**src/rtl/matrix_pkg.sv**
```systemverilog
// Shared constants and helpers for the LED matrix column scanner and row driver.
// Column-to-group mirroring lives here so both sides agree on the mapping.
package matrix_pkg;

  localparam int DEFAULT_COLS = 5;

  typedef enum logic {
    ST_PAUSED = 1'b0,
    ST_RUN    = 1'b1
  } scan_state_e;

  function automatic int groups_f(input int cols);
    return (cols + 1) / 2;
  endfunction

  // Never returns less than 1 so a two-entry range still gets a real bit.
  function automatic int clog2_f(input int n);
    int w;
    w = 1;
    while ((1 << w) < n) w++;
    return w;
  endfunction

  function automatic int mirror_f(input int p, input int cols);
    return (p < (cols - 1 - p)) ? p : (cols - 1 - p);
  endfunction

endpackage

```
**src/rtl/matrix_column_scanner_if.sv**
```systemverilog
// Scanner-to-row-driver bundle: run/pause control in, column drive and strobes out.
interface matrix_column_scanner_if
  import matrix_pkg::*;
#(
  parameter int COLS = DEFAULT_COLS
);

  localparam int GROUPS = groups_f(COLS);
  localparam int IDX_W  = clog2_f(COLS);

  logic              enable;
  logic [COLS-1:0]   col_onehot;
  logic [GROUPS-1:0] col_group;
  logic [IDX_W-1:0]  col_index;
  logic              row_load;
  logic              frame_start;

  modport master (
    input  enable,
    output col_onehot,
    output col_group,
    output col_index,
    output row_load,
    output frame_start
  );

  modport slave (
    output enable,
    input  col_onehot,
    input  col_group,
    input  col_index,
    input  row_load,
    input  frame_start
  );

endinterface

```
**src/rtl/matrix_dwell_timer.sv**
```systemverilog
// Counts 0..DWELL-1 within one column; clear wins over hold, wrap is explicit.
module matrix_dwell_timer
  import matrix_pkg::*;
#(
  parameter int DWELL = 4,
  localparam int W    = clog2_f(DWELL)
) (
  input  logic         clock,
  input  logic         reset,
  input  logic         clear,
  input  logic         hold,
  output logic [W-1:0] count,
  output logic         tc
);

  logic [W-1:0] count_q;
  logic [W-1:0] count_d;

  assign tc    = (count_q == W'(DWELL - 1));
  assign count = count_q;

  always_comb begin
    count_d = count_q;
    if (clear) begin
      count_d = '0;
    end else if (!hold) begin
      count_d = tc ? '0 : count_q + 1'b1;
    end
  end

  always_ff @(posedge clock) begin
    if (reset) begin
      count_q <= '0;
    end else begin
      count_q <= count_d;
    end
  end

endmodule

```
**src/rtl/matrix_column_scanner.sv**
```systemverilog
// Column scan driver: walks pos through COLS columns, blanking the first BLANK
// clocks of each DWELL-clock column; all outputs are decoded from registers only.
module matrix_column_scanner
  import matrix_pkg::*;
#(
  parameter int COLS       = DEFAULT_COLS,
  parameter int DWELL      = 4,
  parameter int BLANK      = 1,
  parameter int ACTIVE_LOW = 0
) (
  input  logic                   clock,
  input  logic                   reset,
  matrix_column_scanner_if.master bus
);

  localparam int GROUPS = groups_f(COLS);
  localparam int IDX_W  = clog2_f(COLS);
  localparam int DW_W   = clog2_f(DWELL);

  scan_state_e       state_q;
  scan_state_e       state_d;
  logic [IDX_W-1:0]  pos_q;
  logic [IDX_W-1:0]  pos_d;
  logic [DW_W-1:0]   dwell;
  logic              dwell_tc;
  logic              dwell_clear;
  logic              dwell_hold;

  matrix_dwell_timer #(
    .DWELL (DWELL)
  ) u_dwell_timer (
    .clock (clock),
    .reset (reset),
    .clear (dwell_clear),
    .hold  (dwell_hold),
    .count (dwell),
    .tc    (dwell_tc)
  );

  // Resuming from pause restarts the column at its blank phase, keeping pos.
  always_comb begin
    state_d     = state_q;
    pos_d       = pos_q;
    dwell_clear = 1'b0;
    dwell_hold  = 1'b1;
    case (state_q)
      ST_PAUSED: begin
        if (bus.enable) begin
          state_d     = ST_RUN;
          dwell_clear = 1'b1;
        end
      end
      ST_RUN: begin
        if (!bus.enable) begin
          state_d = ST_PAUSED;
        end else begin
          dwell_hold = 1'b0;
          if (dwell_tc) begin
            pos_d = (pos_q == IDX_W'(COLS - 1)) ? '0 : pos_q + 1'b1;
          end
        end
      end
      default: state_d = ST_PAUSED;
    endcase
  end

  always_ff @(posedge clock) begin
    if (reset) begin
      state_q <= ST_PAUSED;
      pos_q   <= '0;
    end else begin
      state_q <= state_d;
      pos_q   <= pos_d;
    end
  end

  logic              running;
  logic              drive_on;
  logic [COLS-1:0]   onehot_raw;
  logic [GROUPS-1:0] group_raw;
  int                grp_idx;

  assign running  = (state_q == ST_RUN);
  assign drive_on = running && (dwell >= DW_W'(BLANK));
  assign grp_idx  = mirror_f(int'(pos_q), COLS);

  genvar gi;
  generate
    for (gi = 0; gi < COLS; gi++) begin : g_col
      assign onehot_raw[gi] = drive_on && (pos_q == IDX_W'(gi));
    end
    for (gi = 0; gi < GROUPS; gi++) begin : g_grp
      assign group_raw[gi] = drive_on && (grp_idx == gi);
    end
  endgenerate

  assign bus.col_onehot  = (ACTIVE_LOW != 0) ? ~onehot_raw : onehot_raw;
  assign bus.col_group   = (ACTIVE_LOW != 0) ? ~group_raw : group_raw;
  assign bus.col_index   = pos_q;
  assign bus.row_load    = running && (dwell == '0);
  assign bus.frame_start = running && (dwell == '0) && (pos_q == '0);

endmodule

```
**src/flat_wrapper.sv**
```systemverilog
// flat-port wrapper written by rule: the top's interface ports become plain ports
module matrix_column_scanner_flat import matrix_pkg::*;
#(
  parameter int COLS       = DEFAULT_COLS,
  parameter int DWELL      = 4,
  parameter int BLANK      = 1,
  parameter int ACTIVE_LOW = 0
)
  (clock, reset, bus_enable, bus_col_onehot, bus_col_group, bus_col_index, bus_row_load, bus_frame_start);
  matrix_column_scanner_if #(.COLS(COLS)) bus_i ();
  input  logic clock;
  input  logic reset;
  input wire logic [$bits(bus_i.enable)-1:0] bus_enable;
  output wire logic [$bits(bus_i.col_onehot)-1:0] bus_col_onehot;
  output wire logic [$bits(bus_i.col_group)-1:0] bus_col_group;
  output wire logic [$bits(bus_i.col_index)-1:0] bus_col_index;
  output wire logic [$bits(bus_i.row_load)-1:0] bus_row_load;
  output wire logic [$bits(bus_i.frame_start)-1:0] bus_frame_start;
  assign bus_i.enable = bus_enable;
  assign bus_col_onehot = bus_i.col_onehot;
  assign bus_col_group = bus_i.col_group;
  assign bus_col_index = bus_i.col_index;
  assign bus_row_load = bus_i.row_load;
  assign bus_frame_start = bus_i.frame_start;
  matrix_column_scanner #(.COLS(COLS), .DWELL(DWELL), .BLANK(BLANK), .ACTIVE_LOW(ACTIVE_LOW)) u_core (.clock(clock), .reset(reset), .bus(bus_i));
endmodule
```
**config.mk**
```make
export PLATFORM = ihp-sg13g2
export DESIGN_NAME = matrix_column_scanner_flat
export DESIGN_NICKNAME = d
export VERILOG_FILES = /design/src/rtl/matrix_pkg.sv /design/src/rtl/matrix_column_scanner_if.sv /design/src/rtl/matrix_dwell_timer.sv /design/src/rtl/matrix_column_scanner.sv /design/src/flat_wrapper.sv
export SDC_FILE = /design/constraint.sdc
export NUM_CORES = 1
export LEC_CHECK = 0
export BUFFER_PORTS_ARGS = -buffer_cell sg13g2_buf_2
export CAP_MARGIN = 20
export CORE_AREA = 20 20 83 86
export CTS_BUF_LIST = sg13g2_buf_4 sg13g2_buf_8
export DETAILED_ROUTE_END_ITERATION = 8
export DIE_AREA = 0 0 103 106
export PLACE_DENSITY = 0.46
export SYNTH_ARGS = -nofsm -noshare
export SYNTH_HDL_FRONTEND = slang
export SYNTH_SLANG_ARGS = --single-unit
```
**constraint.sdc**
```tcl
create_clock -name clock -period 1.6 [get_ports clock]
set_input_delay 0.08 -clock clock [delete_from_list [all_inputs] [get_ports clock]]
set_output_delay 0.08 -clock clock [all_outputs]
set_load 0.01 [all_outputs]
```
==> impl_results.html <==
<table>
<tr><th>Metric</th><th>Value</th></tr>
<tr><th colspan="2">Status</th></tr>
<tr><td>Outcome</td><td>finished clean</td></tr>
<tr><th colspan="2">CTS</th></tr>
<tr><td>Maximum clock insertion buffer count</td><td>2</td></tr>
<tr><td>Total clock buffers created by CTS</td><td>3</td></tr>
<tr><td>Count of hold buffers inserted by post-cts repair</td><td>0</td></tr>
<tr><td>Clock-pin slew reported for the worst setup and hold paths after clock tree synthesis</td><td>30 ps</td></tr>
<tr><td>Post-CTS resize count</td><td>0</td></tr>
<tr><td>Number of buffers inserted by post-CTS setup repair</td><td>0</td></tr>
<tr><td>Clock latency at the later pin of the worst-skew pair</td><td>160 ps</td></tr>
<tr><td>H-Tree Depth</td><td>1</td></tr>
<tr><td>TritonCTS clock tree</td><td>built</td></tr>
<tr><td>Clock sinks</td><td>6</td></tr>
<tr><td>Root buffer cell</td><td>sg13g2_buf_4</td></tr>
<tr><th colspan="2">Floorplan</th></tr>
<tr><td>Starting utilization of the core area</td><td>18.27%</td></tr>
<tr><td>Die area</td><td>0.01092 mm²</td></tr>
<tr><td>Die extent in x</td><td>103 µm</td></tr>
<tr><td>Placeable core area</td><td>0.003774 mm²</td></tr>
<tr><td>Tapcells inserted</td><td>0</td></tr>
<tr><td>Number of I/O pins</td><td>16</td></tr>
<tr><td>DIE HEIGHT</td><td>106 µm</td></tr>
<tr><td>Number of standard-cell rows in the floorplan</td><td>16</td></tr>
<tr><th colspan="2">Worst setup path</th></tr>
<tr><td>Path depth of the worst reg2reg path</td><td>4</td></tr>
<tr><td>R2r setup slk</td><td>760 ps</td></tr>
<tr><td>Critical path capture point type</td><td>primary output</td></tr>
<tr><td>Arrival time at the worst endpoint</td><td>970 ps</td></tr>
<tr><td>Destination of the worst register-to-register timing path</td><td>u_core.bus.col_index[2]$_SDFFE_PP0P_</td></tr>
<tr><td>R2R Path Start</td><td>u_core.bus.col_index[1]$_SDFFE_PP0P_</td></tr>
<tr><td>Start-to-end type of the worst setup path</td><td>flop to primary output</td></tr>
<tr><td>Type of element launching the critical path</td><td>flop</td></tr>
<tr><td>Maximum fanout encountered on the critical timing path</td><td>5</td></tr>
<tr><td>Data required time of the critical path</td><td>1520 ps</td></tr>
<tr><th colspan="2">Finish</th></tr>
<tr><td>Area grow syn2layout</td><td>33.42%</td></tr>
<tr><td>Filler cell count in the final layout</td><td>271</td></tr>
<tr><td>Final core area utilization</td><td>24.38%</td></tr>
<tr><td>Combined area of the multi-input logic cells</td><td>364.7 µm²</td></tr>
<tr><td>Fin nets</td><td>76</td></tr>
<tr><td>Count of inserted antenna diode cells</td><td>0</td></tr>
<tr><td>Area used by sequential logic in the layout</td><td>293.9 µm²</td></tr>
<tr><td>Share of cells above drive strength 1</td><td>26.76%</td></tr>
<tr><th colspan="2">GRT</th></tr>
<tr><td>Number of antenna violations at the first check in global routing</td><td>0</td></tr>
<tr><td>Sum of overflow across all layers after global routing</td><td>0</td></tr>
<tr><td>Global-route usage over all layers</td><td>2.293%</td></tr>
<tr><td>Global-route wire length before repair</td><td>2.556 mm</td></tr>
<tr><td>Number of global-route vias before repair</td><td>403</td></tr>
<tr><td>Largest net degree at the start of global routing</td><td>9</td></tr>
<tr><th colspan="2">STA</th></tr>
<tr><td>Highest Clock Rate</td><td>952.7 MHz</td></tr>
<tr><td>Pins over their fanout limit</td><td>0</td></tr>
<tr><td>Clock skew</td><td>0.08885 ps</td></tr>
<tr><td>Relative slew margins</td><td>92.20%</td></tr>
<tr><td>RSZ-0062 raised after global routing</td><td>no</td></tr>
<tr><td>Setup TNS after final layout</td><td>0 ps</td></tr>
<tr><td>Number of setup violations in the final report</td><td>0</td></tr>
<tr><td>Portion of the clock cycle consumed by the worst path in the final layout</td><td>65.61%</td></tr>
<tr><td>Transition time at the pin with the least slew margin</td><td>195.5 ps</td></tr>
<tr><td>Number of pins exceeding their max-slew limit in the final report</td><td>0</td></tr>
<tr><td>Post-layout worst setup margin</td><td>550.3 ps</td></tr>
<tr><td>Post-layout min period</td><td>1050 ps</td></tr>
<tr><td>Number of hold violations in the final report</td><td>0</td></tr>
<tr><th colspan="2">Synth</th></tr>
<tr><td>FF+latch count, synth</td><td>6</td></tr>
<tr><td>Most area-consuming cells after synthesis</td><td>sg13g2_dfrbpq_1 (43%), sg13g2_nand3b_1 (7.4%), sg13g2_nand4_1 (6.3%)</td></tr>
<tr><td>Count of cell types in the netlist</td><td>20</td></tr>
<tr><td>Ranking of synthesized cells by instance count</td><td>sg13g2_dfrbpq_1 (6), sg13g2_and2_1 (4), sg13g2_nand2b_1 (4), sg13g2_nand3b_1 (4), sg13g2_nand4_1 (4)</td></tr>
<tr><td>Syn. warnings</td><td>1</td></tr>
<tr><td>Avg Cell Area, Syn</td><td>14.99 µm²</td></tr>
<tr><td>Dominant synthesized flop cell</td><td>sg13g2_dfrbpq_1</td></tr>
<tr><td>Cell accounting for the most synthesized area</td><td>sg13g2_dfrbpq_1</td></tr>
<tr><td>Post-synth top area share</td><td>42.63%</td></tr>
<tr><td>Share of synthesized area occupied by flip-flops and latches</td><td>42.63%</td></tr>
<tr><td>Most common cell in the netlist</td><td>sg13g2_dfrbpq_1</td></tr>
<tr><td>Synthesized cell area</td><td>689.5 µm²</td></tr>
<tr><td>Mapped Cells</td><td>46</td></tr>
<tr><th colspan="2">Routing</th></tr>
<tr><td>Average detailed-routed wire length per instance</td><td>21.94 µm</td></tr>
<tr><td>Metal3 layer wire length in the routed design</td><td>771 µm</td></tr>
<tr><td>Metal2 layer wirelength in the final routing</td><td>745 µm</td></tr>
<tr><td>Vias after detailed routing</td><td>385</td></tr>
<tr><td>Violation count after the first detailed-routing iteration</td><td>21</td></tr>
<tr><td>Metal4 wire length</td><td>41 µm</td></tr>
<tr><td>Remaining antenna violation count after routing</td><td>0</td></tr>
<tr><td>DRT Pass-1 Iters</td><td>4</td></tr>
<tr><td>Remaining design rule violation count</td><td>0</td></tr>
<tr><td>Overall routed net length</td><td>1.558 mm</td></tr>
<tr><td>Via density per instance</td><td>5.423</td></tr>
<tr><th colspan="2">Worst hold path</th></tr>
<tr><td>Worst hold path endpoint</td><td>u_core.running$_SDFF_PP0_</td></tr>
<tr><td>HP Class</td><td>primary input to flop</td></tr>
<tr><td>Hold path start</td><td>reset</td></tr>
<tr><td>Depth of the worst hold-timing path</td><td>2</td></tr>
<tr><th colspan="2">Power and ir drop</th></tr>
<tr><td>Worst voltage drop across the vdd grid</td><td>0.001462 V</td></tr>
<tr><td>Internal Dissipation</td><td>0.2808 mW</td></tr>
<tr><td>Power density normalized to cell area</td><td>358.5 mW/mm²</td></tr>
<tr><td>Proportion of power drawn by flip-flops and latches</td><td>63.1%</td></tr>
<tr><td>Cell leakage power</td><td>180.6 nW</td></tr>
<tr><td>Combinational fraction of design power</td><td>4.9%</td></tr>
<tr><td>Fraction of power spent switching nets</td><td>14.78%</td></tr>
<tr><td>Proportion of power drawn by the clock network</td><td>32.0%</td></tr>
<tr><td>Switching power of the nets</td><td>0.04874 mW</td></tr>
<tr><th colspan="2">Placed design</th></tr>
<tr><td>Setup Slack @ Placement</td><td>737.9 ps</td></tr>
<tr><td>Post-detail-place hpwl</td><td>1.241 mm</td></tr>
<tr><td># port buffers</td><td>15</td></tr>
<tr><td>Routability congestion estimate</td><td>0.5248</td></tr>
<tr><th colspan="2">Run</th></tr>
<tr><td>Maxcap violations</td><td>0</td></tr>
</table>
==> stage by stage <==
step / instance area, µm² / total power [mW] / std cells / hold WS (ps)
2_1_floorplan: 725.8 / 0.2180 / 51 / 132.7
3_3_place_gp: 876.4 / 0.2262 / 68 / 254.2
3_5_place_dp: 876.4 / 0.2264 / 68 / 257.2
4_1_cts: 919.9 / 0.3339 / 71 / 86.87
5_1_grt: 919.9 / 0.3441 / 71 / 95.17
6_report: 919.9 / 0.3298 / 71 / 86.78
==> layer usage <==
layer   global-route usage, %  up-vias  part of all wire [%]
Metal4                      0        0                   2.6
Metal2                  5.563      164                    48
Metal5                      0        -                     0
Metal1                      -      213                     -
Metal3                  3.851        8                    49
==> sequential cells by signal (all words and copies together) (netlist names) <==
name and count:
u_core.running 1, u_core.bus.col_index 3, u_core.u_dwell_timer.count 2
==> power groups by stage <==
| stage | registers [mW] | clock network (mW) | logic, mW |
|---|---|---|---|
| detailed placement | 0.210 | 0 | 0.0164 |
| global placement | 0.210 | 0 | 0.0162 |
| CTS | 0.208 | 0.110 | 0.0163 |
| global route | 0.208 | 0.117 | 0.0186 |
| floorplan | 0.209 | 0 | 0.00874 |
| finish | 0.208 | 0.105 | 0.0163 |
==> area by class of cell <==
cell class / count / area share (%)
Tie cell: 6 / 4.734
Clock buffer: 3 / 4.734
Timing Repair Buffer: 18 / 17.16
Sequential cell: 6 / 31.95
Inverter: 3 / 1.775
Multi-Input combinational cell: 35 / 39.64
==> kinds of logic after synthesis <==
kind of cell	Yosys count	share of synthesized area, %
muxes	1	2.632
and+or+nand+nor	30	44.47
other	1	1.053
AOI/OAI and AO/OA	4	5.789
buffers and inverters	4	3.421
DFF	6	42.63
==> worst max-delay path, stage by stage (launching register included) <==
cell             delay, ps
sg13g2_dfrbpq_1        210
sg13g2_buf_1           110
sg13g2_nand2b_1        140
sg13g2_nor3_1          140
sg13g2_and2_1          120
sg13g2_buf_2            80
==> worst max path at each step <==
stage	end	slack (ps)	cells past startpoint	from
after CTS	bus_col_onehot[4]	560	5	u_core.bus.col_index[0]$_SDFFE_PP0P_
after floorplan	bus_col_onehot[2]	780	3	u_core.bus.col_index[0]$_SDFFE_PP0P_
final	bus_col_onehot[4]	550	5	u_core.bus.col_index[0]$_SDFFE_PP0P_
after detailed placement	bus_col_onehot[4]	740	5	u_core.bus.col_index[0]$_SDFFE_PP0P_
after global routing	bus_col_onehot[2]	460	4	u_core.bus.col_index[0]$_SDFFE_PP0P_
after global placement	bus_col_onehot[4]	770	5	u_core.bus.col_index[0]$_SDFFE_PP0P_
==> cells in the final DEF (no fill, tap or decap) <==
master           Yosys  routed
sg13g2_and2_1        4       4
sg13g2_nor3_1        1       1
sg13g2_nor2b_1       2       2
sg13g2_nand2_2       1       1
sg13g2_a21o_1        1       1
sg13g2_nand2_1       1       1
sg13g2_and4_1        2       2
sg13g2_tiehi         1       6
sg13g2_nor4_1        3       3
sg13g2_nand3b_1      4       4
sg13g2_buf_2         0      15
sg13g2_buf_1         1       3
sg13g2_nand4_1       4       4
sg13g2_mux2_1        1       1
sg13g2_nand3_1       1       1
sg13g2_inv_1         3       3
sg13g2_nor2_1        2       2
sg13g2_a21oi_1       3       3
sg13g2_or2_1         1       1
sg13g2_nand2b_1      4       4
sg13g2_buf_4         0       3
sg13g2_dfrbpq_1      6       6
Power figures use the tool's default switching activity.
